[src/rtl/integrator_rr_sched.sv]
// Multi-channel saturating integrator. A round-robin arbiter feeds one shared
// adder through a grant/capture stage and an add/write-back stage.
module integrator_rr_sched #(
  parameter int unsigned NCH = 4,
  parameter int unsigned W   = 10,
  parameter int unsigned CW  = 2
) (
  input  logic             system1000,
  input  logic             system1000_rst,
  input  logic [NCH-1:0]   req_i,
  input  logic [NCH*W-1:0] sample_i,
  input  logic [NCH-1:0]   clr_i,
  output logic [NCH-1:0]   gnt_o,
  output logic             acc_valid_o,
  output logic [CW-1:0]    acc_ch_o,
  output logic [W-1:0]     acc_o,
  output logic             sat_o,
  output logic [NCH-1:0]   sat_sticky_o
);

  localparam logic [W-1:0] SAT_MAX = {1'b0, {(W-1){1'b1}}};
  localparam logic [W-1:0] SAT_MIN = {1'b1, {(W-1){1'b0}}};

  logic [CW-1:0] ptr;
  logic [CW-1:0] gnt_idx;
  logic          gnt_any;
  logic          grant;
  logic [CW-1:0] ptr_next;

  logic          s1_valid;
  logic [CW-1:0] s1_ch;
  logic [W-1:0]  s1_x;

  logic [W-1:0]  acc [NCH];
  logic [W-1:0]  smp [NCH];

  logic [W-1:0]  a;
  logic [W:0]    sum;
  logic          sat;
  logic [W-1:0]  r;

  // Unpack the flat sample bus into per-channel words.
  always_comb begin
    for (int unsigned k = 0; k < NCH; k++) begin
      smp[k] = sample_i[k*W +: W];
    end
  end

  // Round-robin search starting at ptr, wrapping modulo NCH.
  always_comb begin : arb
    int unsigned idx;
    logic [NCH-1:0] req_sh;
    gnt_any = 1'b0;
    gnt_idx = '0;
    idx     = 0;
    req_sh  = '0;
    for (int unsigned i = 0; i < NCH; i++) begin
      idx = 32'(ptr) + i;
      if (idx >= NCH) idx = idx - NCH;
      req_sh = req_i >> idx;
      if (!gnt_any && req_sh[0]) begin
        gnt_any = 1'b1;
        gnt_idx = CW'(idx);
      end
    end
  end

  assign grant    = gnt_any & ~system1000_rst;
  assign gnt_o    = grant ? (NCH'(1) << gnt_idx) : '0;
  assign ptr_next = (32'(gnt_idx) == NCH - 1) ? '0 : gnt_idx + CW'(1);

  // Saturating add; overflow is only possible when both operands share a sign.
  always_comb begin
    a   = acc[s1_ch];
    sum = {a[W-1], a} + {s1_x[W-1], s1_x};
    sat = (sum[W] != sum[W-1]);
    r   = sum[W-1:0];
    if (sat) r = (a[W-1] & s1_x[W-1]) ? SAT_MIN : SAT_MAX;
  end

  always_ff @(posedge system1000) begin
    if (system1000_rst) begin
      ptr          <= '0;
      s1_valid     <= 1'b0;
      s1_ch        <= '0;
      s1_x         <= '0;
      acc_valid_o  <= 1'b0;
      acc_ch_o     <= '0;
      acc_o        <= '0;
      sat_o        <= 1'b0;
      sat_sticky_o <= '0;
      for (int unsigned k = 0; k < NCH; k++) acc[k] <= '0;
    end else begin
      s1_valid <= grant;
      if (grant) begin
        ptr   <= ptr_next;
        s1_ch <= gnt_idx;
        s1_x  <= smp[gnt_idx];
      end
      acc_valid_o <= s1_valid;
      if (s1_valid) begin
        acc_ch_o   <= s1_ch;
        acc_o      <= r;
        sat_o      <= sat;
        acc[s1_ch] <= r;
        if (sat) sat_sticky_o[s1_ch] <= 1'b1;
      end
      // Clear overrides a same-edge write-back to the same channel.
      for (int unsigned k = 0; k < NCH; k++) begin
        if (clr_i[k]) begin
          acc[k]          <= '0;
          sat_sticky_o[k] <= 1'b0;
        end
      end
    end
  end

endmodule
[config.mk]
export PLATFORM = asap7
export DESIGN_NAME = integrator_rr_sched
export DESIGN_NICKNAME = d
export VERILOG_FILES = /design/src/rtl/integrator_rr_sched.sv
export SDC_FILE = /design/constraint.sdc
export NUM_CORES = 1
export LEC_CHECK = 0
export BUFFER_PORTS_ARGS = -buffer_cell BUFx2_ASAP7_75t_R
export CAP_MARGIN = 20
export CORE_ASPECT_RATIO = 0.7
export CORE_MARGIN = 1
export CORE_UTILIZATION = 45
export CORNER = BC
export DETAILED_ROUTE_END_ITERATION = 7
export GPL_ROUTABILITY_DRIVEN = 0
export GPL_TIMING_DRIVEN = 0
export PLACE_DENSITY = 0.67
export SLEW_MARGIN = 20
export SYNTH_ARGS = -nofsm -noshare
export SYNTH_HDL_FRONTEND = slang
export SYNTH_SLANG_ARGS = --single-unit
[constraint.sdc]
# times in ps, capacitances in fF
create_clock -name system1000 -period 620 [get_ports system1000]
set_input_delay 93 -clock system1000 [delete_from_list [all_inputs] [get_ports system1000]]
set_output_delay 93 -clock system1000 [all_outputs]
set_load 1 [all_outputs]
==> After elaboration in Yosys (flattened, before gate mapping) <==
Memories as Yosys holds them, arrays and structs flattened. A register that Yosys moved wholly into a read port is not among the register bits.
Index checks and enable logic that the tools add are counted.
Widths: inputs -> output; s select.
{ "word_totals": {"n_memories": 1, "ram_bits": 40, "input_bits": 50, "ff_bits": 33} }
{ "op_classes": {"shift": 5, "eq_ne": 6, "add_sub_neg": 9, "bitwise": 21, "n_reduce_logical": 12, "n_lt_le_gt_ge": 7, "muxes": 44} }
{ "memory_table": {"columns": ["name", "depth", "word_bits", "rd", "rd_clocked_by_memory_dff", "wr", "line", "rtl"], "rows": [
  ["acc", 4, 10, 1, 1, 5, "34", "logic [W-1:0] acc [NCH];"]
]} }
{ "ops": {"columns": ["cell", "n"], "rows": [
  ["$mux 32", 4],
  ["$shr 4x32->1", 4],
  ["$mux 10", 8],
  ["$mux 1", 22],
  ["$bmux 10 s2", 1],
  ["$mux 2", 7],
  ["$ge 3x3->1 const B", 4],
  ["$sub 3x3->4 const B", 3],
  ["$add 10x10->11", 1],
  ["$and 1x1->1", 10],
  ["$eq 2x2->1 const B", 5],
  ["$reduce_or 2->1", 4],
  ["$add 2x2->3 const B", 2],
  ["$not 1->1", 5],
  ["$logic_and 1x1->1", 4],
  ["$mux 4", 1],
  ["$or 1x1->1", 4],
  ["$or 4x4->4", 1],
  ["$shl 1x2->4 const A", 1],
  ["$sub 2x3->4 const B", 1],
  ["$add 2x1->3 const B", 1],
  ["$ge 2x3->1 const B", 1],
  ["$logic_not 1->1", 3],
  ["$lt 2x3->1 const B", 1],
  ["other kinds (6)", 6]
]} }

==> Depth between registers and ports, before layout <==
Gate-level depths: netlist (run 1).
{ "logic_depth": {"ltp_word": 17, "mapped_depth": 18, "ltp_nobuf": 15} }

==> Worst setup path before layout (run 1) <==
OpenSTA, ideal clock, no wires.
{ "synth_timing": {"kind": "register to register", "start": "reg (tool-made name)", "end": "reg sat_sticky_o[0]", "period_less_slack_ps": 444.5, "path_buffers": 2, "required_time_ps": 604.9, "arrival_time_ps": 429.5, "path_slack_ps": 175.5, "stages_incl_launch_ff": 18, "path_cell_list": "DFFHQNx1 BUFx12f NAND2x1 OA211x2 NOR2x1 AO22x1 AO211x2 AO221x1 OA211x2 MAJx2 MAJx2 FAx1 OR2x2 BUFx2 AO21x1 OA21x2 OR3x1 INVx1"} }
{ "synth_rtl": {"columns": ["item", "line", "rtl"], "rows": [
  ["end signal, assigned", "91", "sat_sticky_o <= '0;"],
  ["end signal, assigned by index", "106", "if (sat) sat_sticky_o[s1_ch] <= 1'b1;"],
  ["end signal, assigned by index", "112", "sat_sticky_o[k] <= 1'b0;"],
  ["end, declared", "18", "output logic [NCH-1:0] sat_sticky_o"]
]} }

==> flow_summary.ini, run 1 <==
[global_routing]
grt_usage = 0.0886
grt_pass1_vias = 4479
grt_util_m2 = 0.229
grt_overflow = 0
use_m4 = 0.0250
grt_max_degree = 15
m3_usage = 0.156
grt_pass1_wl_mm = 2.16
busiest_layer = M2

[status]
status = finished, final reports clean

[sta]
hold_viol = 0
fin_skew_ps = 4.28
setup_tns_ps = 0
finalSetupViolations = 0
min_period_ps = 478
tightest_slew_ps = 76.6
final_max_slew_viol_count = 0
rsz0062_at_grt = false
min_period_over_period = 0.770
maxSlewHeadroom = 0.761
max_freq_ghz = 2.09
holdWs_ps = 34.6

[clock_network]
hold_buffers = 0
clk_latency_ps = 49
cts-resized-gates = 0
tritoncts = done
cts_sinks = 75
clk_path_buf_depth = 2
cts_setup_buffers = 0
cts_buffers = 9
cts_max_level = 3
clkSlewWorstSetupHoldPaths_ps = 21
cts_root_buf = BUFx4

[cells_and_area]
layout-drive-gt1-share = 0.391
regArea_sq_um = 21.9
diodes = 0
multiInputGateArea_sq_um = 35.2
final_cells = 663
nNetsFinal = 638
fillers = 726
area.growth.synth_to_final_pct = 14.2

[logic_synthesis]
synth_fp_nets = 556
async_reset_ff_frac = 0
ys_ff_latch = 75
syn_area_sq_um = 63.3
synthFlopType = DFFHQNx1
yosysWarnings = 1
postSynthAreaPerCell_sq_um = 0.126
ys_seq_area_frac = 0.346
synth.distinct_cells = 35
synthCells = 504

[setup_path]
worst-path-max-fanout = 10
cpMostUsedCell = NOR2x1
cp.depth = 17
crit_path_end_kind = flop
worstPathRequired_ps = 664
cp_slowest_stage_delay_ps = 61
cp.buffers_inverters = 3
worstRegToRegCells = 17
path_cells = BUFx12f > BUFx2 > NAND2x1 > OA211x2 > NOR2x1 > AND2x2 > AO221x1 > OA211x2 > MAJx2 > MAJx2 > FAx1 > NOR2x1 > AO21x1 > BUFx2 > NOR2x1 > AO21x1 > AND2x2
crit_family = simple AND/OR/NAND/NOR gates
path_class = flop to flop
startpoint_type = flop
slowest_stage = FAx1
arrival_ps = 521

[drt]
dr.first_iter.drc_count = 79
vias = 4801
drc = 0
drt_first_pass_iters = 4
viasPerCell = 7.24
drt_wl_total_mm = 1.37
routedWlPerCell_um = 2.07
ant_nets = 0

[worst_hold_path]
holdCritPathClass = flop to flop
hold_path_depth = 1

[pwr]
vdd_drop_max_mv = 2.56
report.power.total_mw = 0.633
p_leak_nw = 44.5
cellPowerDensity_nw_per_um2 = 8750

[flow_run]
maxCapViolations = 0

[placement]
dp_hpwl_mm = 1.07
port_buffers = 71
placed_cells = 647

[die]
die_area_sq_um = 193
die_x_um = 16.2
rows = 36
die_h_um = 11.9
coreArea_sq_um = 137
ioPinCount = 72
start_util = 0.462
report_power, final:
group          total, mW  switching [mW]  leakage (nW)  internal (mW)
combinational      0.278           0.154          30.9          0.124
clock              0.127          0.0738          1.37         0.0529
sequential         0.228          0.0163          12.2          0.212
cell usage after synthesis (2+ instances only):
cell      count  area share
OR2x2         8       0.011
OAI21x1      18       0.033
XNOR2x2       9       0.023
AOI211x1      6       0.017
OR4x1         6      0.0097
MAJx2         5       0.010
AND3x1        9       0.012
XOR2x2        3      0.0076
BUFx2        29       0.033
DFFHQNx1     75        0.35
AO21x1       23       0.032
FAx1          2      0.0065
NAND2x1      47       0.065
OA21x2       10       0.016
OR3x1        27       0.037
AO21x2        9       0.015
OAI22x1      40       0.092
OA31x2        2      0.0069
BUFx3         2      0.0028
XNOR2x1       3      0.0083
AOI21x1       3      0.0055
INVx1        78       0.054
AND2x2       16       0.022
NOR2x1       19       0.026
OA211x2      45       0.083
cell type report:
cell class	count	share of cell area
clock inverters	6	0.00807
flip-flops and latches	75	0.303
multi-input cells	317	0.487
repair buffers	71	0.0716
plain buffers	33	0.0373
inverters	79	0.0486
well taps	72	0.0290
clock buffers	10	0.0159
path summary, 6_finish.rpt:
check                             start        to  slack [ps]
worst max-delay path               flop  acc_o[2]         142
worst min-delay path            s1_x[0]   s1_x[0]          35
worst max register to register     flop  acc_o[2]         142
worst min register to register  s1_x[0]   s1_x[0]          35
layer usage:
metal | routed length [um] | share of wire | up-vias
M1 | - | - | 1871
M2 | 598 | 0.44 | 2577
M3 | 580 | 0.42 | 301
M4 | 150 | 0.11 | 52
M5 | 43 | 0.031 | 0
M6 | 0 | 0 | 0
M7 | 0 | 0 | -
per-stage QoR:
step,cell area [sq um],util,setup WS (ps)
after global placement,70.6,0.515,145
after CTS,72.3,0.528,146
after global routing,72.3,0.528,128
final,72.3,0.528,142
after detailed placement,70.6,0.515,142
after floorplan,63.3,-,175
cells by family after synthesis:
| family | count (synthesis) | synth area share |
|---|---|---|
| XOR/XNOR | 15 | 0.0387 |
| flip-flops | 75 | 0.346 |
| AO/OA/AOI/OAI | 160 | 0.310 |
| AND/OR/NAND/NOR | 135 | 0.191 |
| buffers and inverters | 112 | 0.0982 |
| adder cells (fa/ha/maj) | 7 | 0.0168 |
layout by cell type (no fill, tap or decap), types with 2 or more instances in the layout:
| cell | instances |
|---|---|
| XNOR2x2 | 9 |
| OR4x1 | 6 |
| BUFx4 | 9 |
| OA31x2 | 2 |
| INVx3 | 2 |
| OAI22x1 | 40 |
| AO21x1 | 23 |
| OR3x1 | 27 |
| INVx1 | 78 |
| AND3x1 | 9 |
| XOR2x2 | 3 |
| OA21x2 | 10 |
| FAx1 | 2 |
| MAJx2 | 5 |
| NAND2x1 | 47 |
| BUFx3 | 2 |
| OR2x2 | 8 |
| XNOR2x1 | 3 |
| BUFx2 | 100 |
| OA211x2 | 45 |
| OAI21x1 | 18 |
| DFFHQNx1 | 75 |
| INVx5 | 3 |
| AO21x2 | 9 |
| AOI211x1 | 6 |
| NOR2x1 | 19 |
| AND2x2 | 16 |
| AOI21x1 | 3 |
| INVx6 | 2 |
flip-flops by register name (all words and copies together) (netlist names), named ones only:
register,flops
acc,40
acc_o,10
s1_x,10
sat_sticky_o,4
acc_ch_o,2
ptr,2
s1_ch,2
acc_valid_o,1
s1_valid,1
sat_o,1
No activity file was read; power rests on OpenSTA's default activity.
==> inputs of run 2 (changes only) <==
PLACE_DENSITY = 0.69   (was 0.67)
clock period = 410 ps   (was 620 ps; I/O delays follow)
==> flow_summary.ini, run 2 (same netlist as run 1, synthesis figures left out) <==
[status]
status = finished, violations left
violations = setup timing

[sta]
tightest_slew_ps = 62.2
min_period_over_period = 1.01
finalSetupViolations = 10
max_freq_ghz = 2.42
hold_viol = 0
rsz0062_at_grt = true
holdWs_ps = 21.4
fin_skew_ps = 4.06
maxSlewHeadroom = 0.805
final_max_slew_viol_count = 0
setup_ws_ps = -3.76
min_period_ps = 414

[pwr]
vdd_drop_max_mv = 4.06
combPwrFrac = 0.474
clockPowerShare = 0.184
p_seq_frac = 0.342
cellPowerDensity_nw_per_um2 = 13400
p_switching_mw = 0.374
intPower_mw = 0.641
report.power.total_mw = 1.01
p_sw_frac = 0.368
p_leak_nw = 49.0

[clock_network]
clk_path_buf_depth = 2
clk_latency_ps = 49
cts_max_level = 3
cts_root_buf = BUFx4
tritoncts = done
cts_sinks = 75
cts_buffers = 9
clkSlewWorstSetupHoldPaths_ps = 19
hold_buffers = 0

[global_routing]
grt_pass1_vias = 4439
grt_util_m2 = 0.226
grt_pass1_wl_mm = 2.16
m3_usage = 0.156
busiest_layer = M2
grt_max_degree = 14
grt_usage = 0.0890
use_m4 = 0.0289
grt_overflow = 0

[setup_path]
cp.buffers_inverters = 4
cpMostUsedCell = MAJx2
crit_family = compound AO/OA/AOI/OAI gates
worst-path-max-fanout = 6
worstPathRequired_ps = 451
arrival_ps = 455
crit_path_end_kind = flop
path_class = flop to flop
path_cells = BUFx6f > BUFx6f > OA211x2 > OAI21x1 > MAJx2 > AO211x2 > AO221x1 > OA211x2 > MAJx2 > MAJx2 > FAx1 > BUFx3 > OR2x6 > AO21x2 > OA21x2 > OR3x1 > INVx1
slowest_stage = DFFHQNx2
startpoint_type = flop
cp_slowest_stage_delay_ps = 58

[placement]
dp_hpwl_mm = 1.07
place_ws_ps = -60.0
port_buffers = 71
dpl_cell_area_sq_um = 70.9

[drt]
ant_nets = 0
routedWlPerCell_um = 2.04
drt_first_pass_iters = 5
drt_wl_total_mm = 1.41
dr.first_iter.drc_count = 77
vias = 4952
viasPerCell = 7.20
drc = 0

[die]
ioPinCount = 72
die_x_um = 16.2
rows = 36
die_area_sq_um = 193
die_h_um = 11.9
coreArea_sq_um = 137
start_util = 0.462

[cells_and_area]
top_register = acc
reg_top3 = acc: 40 flops, acc_o: 10 flops, s1_x: 10 flops
final_cell_mix = BUFx2, INVx1, DFFHQNx1
nNetsFinal = 663
diodes = 0
fin_area_sq_um = 75.7
largest_register_ff_count = 40
layout-drive-gt1-share = 0.433
mostFrequentLayoutCell = BUFx2
area.growth.synth_to_final_pct = 19.6

[flow_run]
maxCapViolations = 0

[worst_hold_path]
holdCritPathClass = input port to flop
==> run 2: layer usage <==
metal / up-vias / routed length (um)
M2: 2621 / 590
M4: 60 / 159
M5: 2 / 49
M6: 0 / 0
M1: 1922 / -
M3: 347 / 605
M7: - / 0
==> run 2: final timing paths <==
kind / to / from / cells past startpoint / slack [ps]
min reg2reg: acc[3][2] / acc[3][2] / 1 / 35
max: sat_sticky_o[0] / flop / 17 / -4
min: sat_sticky_o[2] / clr_i[2] / 2 / 21
max reg2reg: sat_sticky_o[0] / flop / 17 / -4
==> run 2: worst reg2reg max path: stages (launching register included) <==
cell and delay (ps):
DFFHQNx2 58, BUFx6f 25, BUFx6f 14, OA211x2 21, OAI21x1 13, MAJx2 25
AO211x2 18, AO221x1 20, OA211x2 30, MAJx2 22, MAJx2 22, FAx1 30
BUFx3 22, OR2x6 22, AO21x2 21, OA21x2 18, OR3x1 20, INVx1 6
==> run 2: through the flow <==
stage               std cells  setup TNS (ps)   util
floorplan                 504            -126      -
global placement          647           -1426  0.517
detailed placement        647           -1493  0.517
CTS                       675           -28.0  0.541
global route              688            -203  0.552
finish                    688           -13.7  0.552
==> run 2: what timing repair did <==
item                       in CTS  in global routing
setup buffers                  12                 13
gates cloned                    1                  0
setup endpoints to repair      50                 44
resized for setup              13                 11
pin swaps                      13                 13
==> run 2: power groups by stage <==
stage	clock network, mW	registers, mW	logic [mW]
3_5_place_dp	0	0.357	0.424
3_3_place_gp	0	0.357	0.421
4_1_cts	0.188	0.347	0.454
6_report	0.187	0.347	0.481
5_1_grt	0.197	0.348	0.498
2_1_floorplan	0	0.354	0.355
==> run 2: area by class of cell <==
| cell class | instances | area [sq um] |
|---|---|---|
| plain buffers | 32 | 2.84 |
| well taps | 72 | 2.10 |
| clock inverters | 3 | 0.262 |
| fillers | 739 | 61.3 |
| inverters | 79 | 3.51 |
| repair buffers | 97 | 7.86 |
| flip-flops and latches | 75 | 21.9 |
| multi-input cells | 317 | 35.8 |
| clock buffers | 13 | 1.41 |
==> inputs of run 3 (changes only) <==
ABC_AREA = 1   (was unset)
==> flow_summary.ini, run 3 <==
[cells_and_area]
mostFrequentLayoutCell = INVx1
final_cell_mix = INVx1, BUFx2, DFFHQNx1
diodes = 0
nNetsFinal = 703
largest_register_ff_count = 40
area.growth.synth_to_final_pct = 14.6
top_register = acc
reg_top3 = acc: 40 flops, acc_o: 10 flops, s1_x: 10 flops
layout-drive-gt1-share = 0.291
final_cells = 730

[sta]
rsz0062_at_grt = false
hold_viol = 0
final_max_slew_viol_count = 0
finalSetupViolations = 0
maxSlewHeadroom = 0.727
setup_tns_ps = 0
max_freq_ghz = 2.54
min_period_over_period = 0.961
min_period_ps = 394
fin_skew_ps = 3.43
tightest_slew_ps = 87.3

[logic_synthesis]
syn_area_sq_um = 67.8
ys_seq_area_frac = 0.323
yosysWarnings = 1
synthTopCellsByCount = INVx1, DFFHQNx1, OAI21x1
yosysMostFrequentCell = INVx1
yosys.area_share.adder = 0.00603
ys_ff_latch = 75
synthTopCellsByArea = DFFHQNx1, OAI21x1, NAND2x1
synth_compound_area_frac = 0.317
synth_top_area_frac = 0.323
synth_xor_area_frac = 0.0144
async_reset_ff_frac = 0
synthCells = 567
synth_comb_area_leader = compound AO/OA/AOI/OAI gates
synth.distinct_cells = 32
postSynthAreaPerCell_sq_um = 0.119
synth-simple-area-share = 0.232
synth_fp_nets = 619
synthFlopType = DFFHQNx1
yosys.area.top_type = DFFHQNx1

[setup_path]
startpoint_type = flop
worstRegToRegCells = 19
ff2ff_setup_slack_ps = 16
crit_path_end_kind = flop
worstPathRequired_ps = 457
r2r-end = acc[1][2]
crit_end = acc[1][2]
arrival_ps = 441
path_class = flop to flop
worst-path-max-fanout = 10

[pwr]
report.power.total_mw = 1.98
vdd_drop_max_mv = 8.61
p_leak_nw = 46.7
cellPowerDensity_nw_per_um2 = 25500

[drt]
ant_nets = 0
drc = 0
routedWlPerCell_um = 1.90
dr.first_iter.drc_count = 71
viasPerCell = 6.82
drt_first_pass_iters = 3
vias = 4975
drt_wl_total_mm = 1.39

[die]
die_h_um = 12.3
die_area_sq_um = 204
start_util = 0.463
ioPinCount = 72
die_x_um = 16.7
coreArea_sq_um = 146
rows = 37

[clock_network]
clk_latency_ps = 48
cts_max_level = 3
cts_buffers = 9
clk_path_buf_depth = 2
hold_buffers = 0
tritoncts = done
cts_root_buf = BUFx4
clkSlewWorstSetupHoldPaths_ps = 19
cts_sinks = 75

[placement]
placed_cells = 711
dp_hpwl_mm = 1.16
port_buffers = 70

[flow_run]
maxCapViolations = 0

[global_routing]
grt_pass1_vias = 4846
grt_max_degree = 14
grt_overflow = 0
grt_pass1_wl_mm = 2.23
grt_usage = 0.0839

[worst_hold_path]
holdCritPathClass = input port to flop

[status]
status = finished, final reports clean
## run 3: logic make-up after synthesis
group | count (synthesis)
AO/OA/AOI/OAI | 186
XOR/XNOR | 6
adder cells (fa/ha/maj) | 2
buffers and inverters | 134
flip-flops | 75
AND/OR/NAND/NOR | 164
## run 3: where the power goes
group / total [mW] / internal [mW] / switching (mW)
combinational: 1.29 / 0.493 / 0.796
sequential: 0.439 / 0.399 / 0.0404
clock: 0.250 / 0.144 / 0.107
## run 3: through the flow
stage | setup WS [ps] | instance area (sq um) | utilization | hold slack (ps)
floorplan | 36.4 | 67.8 | - | 32.7
global placement | -3.01 | 75.0 | 0.513 | 33.5
detailed placement | -7.12 | 75.0 | 0.513 | 33.8
CTS | 10.5 | 77.6 | 0.531 | 29.2
global route | 5.95 | 77.7 | 0.531 | 28.7
finish | 16.1 | 77.7 | 0.531 | 29.2
## run 3: worst max-delay path, stage by stage, from the launching register on
cell	delay, ps
DFFHQNx1	40
BUFx6f	18
INVx2	8
BUFx3	23
NAND2x1	10
AOI21x1	11
NOR2x1	15
NOR2x1	17
NOR2x1	12
OAI21x1	18
AOI21x1	14
OAI21x1	17
NAND2x1	8
AO21x1	20
FAx1	46
AND2x2	30
INVx1	20
OA21x2	22
INVx1	12
AO32x1	23
## run 3: area by class of cell
| class | count | area [sq um] |
|---|---|---|
| multi-input combinational | 358 | 38.5 |
| inverter | 109 | 4.91 |
| fill | 799 | 68.5 |
| clock inverter | 3 | 0.248 |
| buffer | 25 | 2.43 |
| tap | 74 | 2.16 |
| sequential | 75 | 21.9 |
| clock buffer | 13 | 2.14 |
| timing repair buffer | 73 | 5.37 |
## run 3: how the worst min path moves through the flow
stage | startpoint | endpoint | slack (ps) | cells past startpoint
floorplan | acc[3][9] | acc[3][9] | 33 | 1
global placement | acc[3][9] | acc[3][9] | 34 | 1
detailed placement | acc[3][9] | acc[3][9] | 34 | 1
CTS | sample_i[14] | s1_x[4] | 29 | 3
global route | sample_i[30] | s1_x[0] | 29 | 3
finish | sample_i[14] | s1_x[4] | 29 | 3
## run 3: layer usage
layer  global-route usage  up-vias  wire [um]
M7                      0        -          0
M6                      0        0          0
M5                 0.0231        0         61
M4                 0.0226       74        108
M3                  0.157      267        635
M2                  0.207     2619        580
M1                      -     2015          -
## run 3: timing repair
action | in CTS | in global routing
resized for setup | 0 | 0
pin swaps | 0 | 1
endpoints found under the setup margin | 8 | 14
setup buffers | 2 | 1
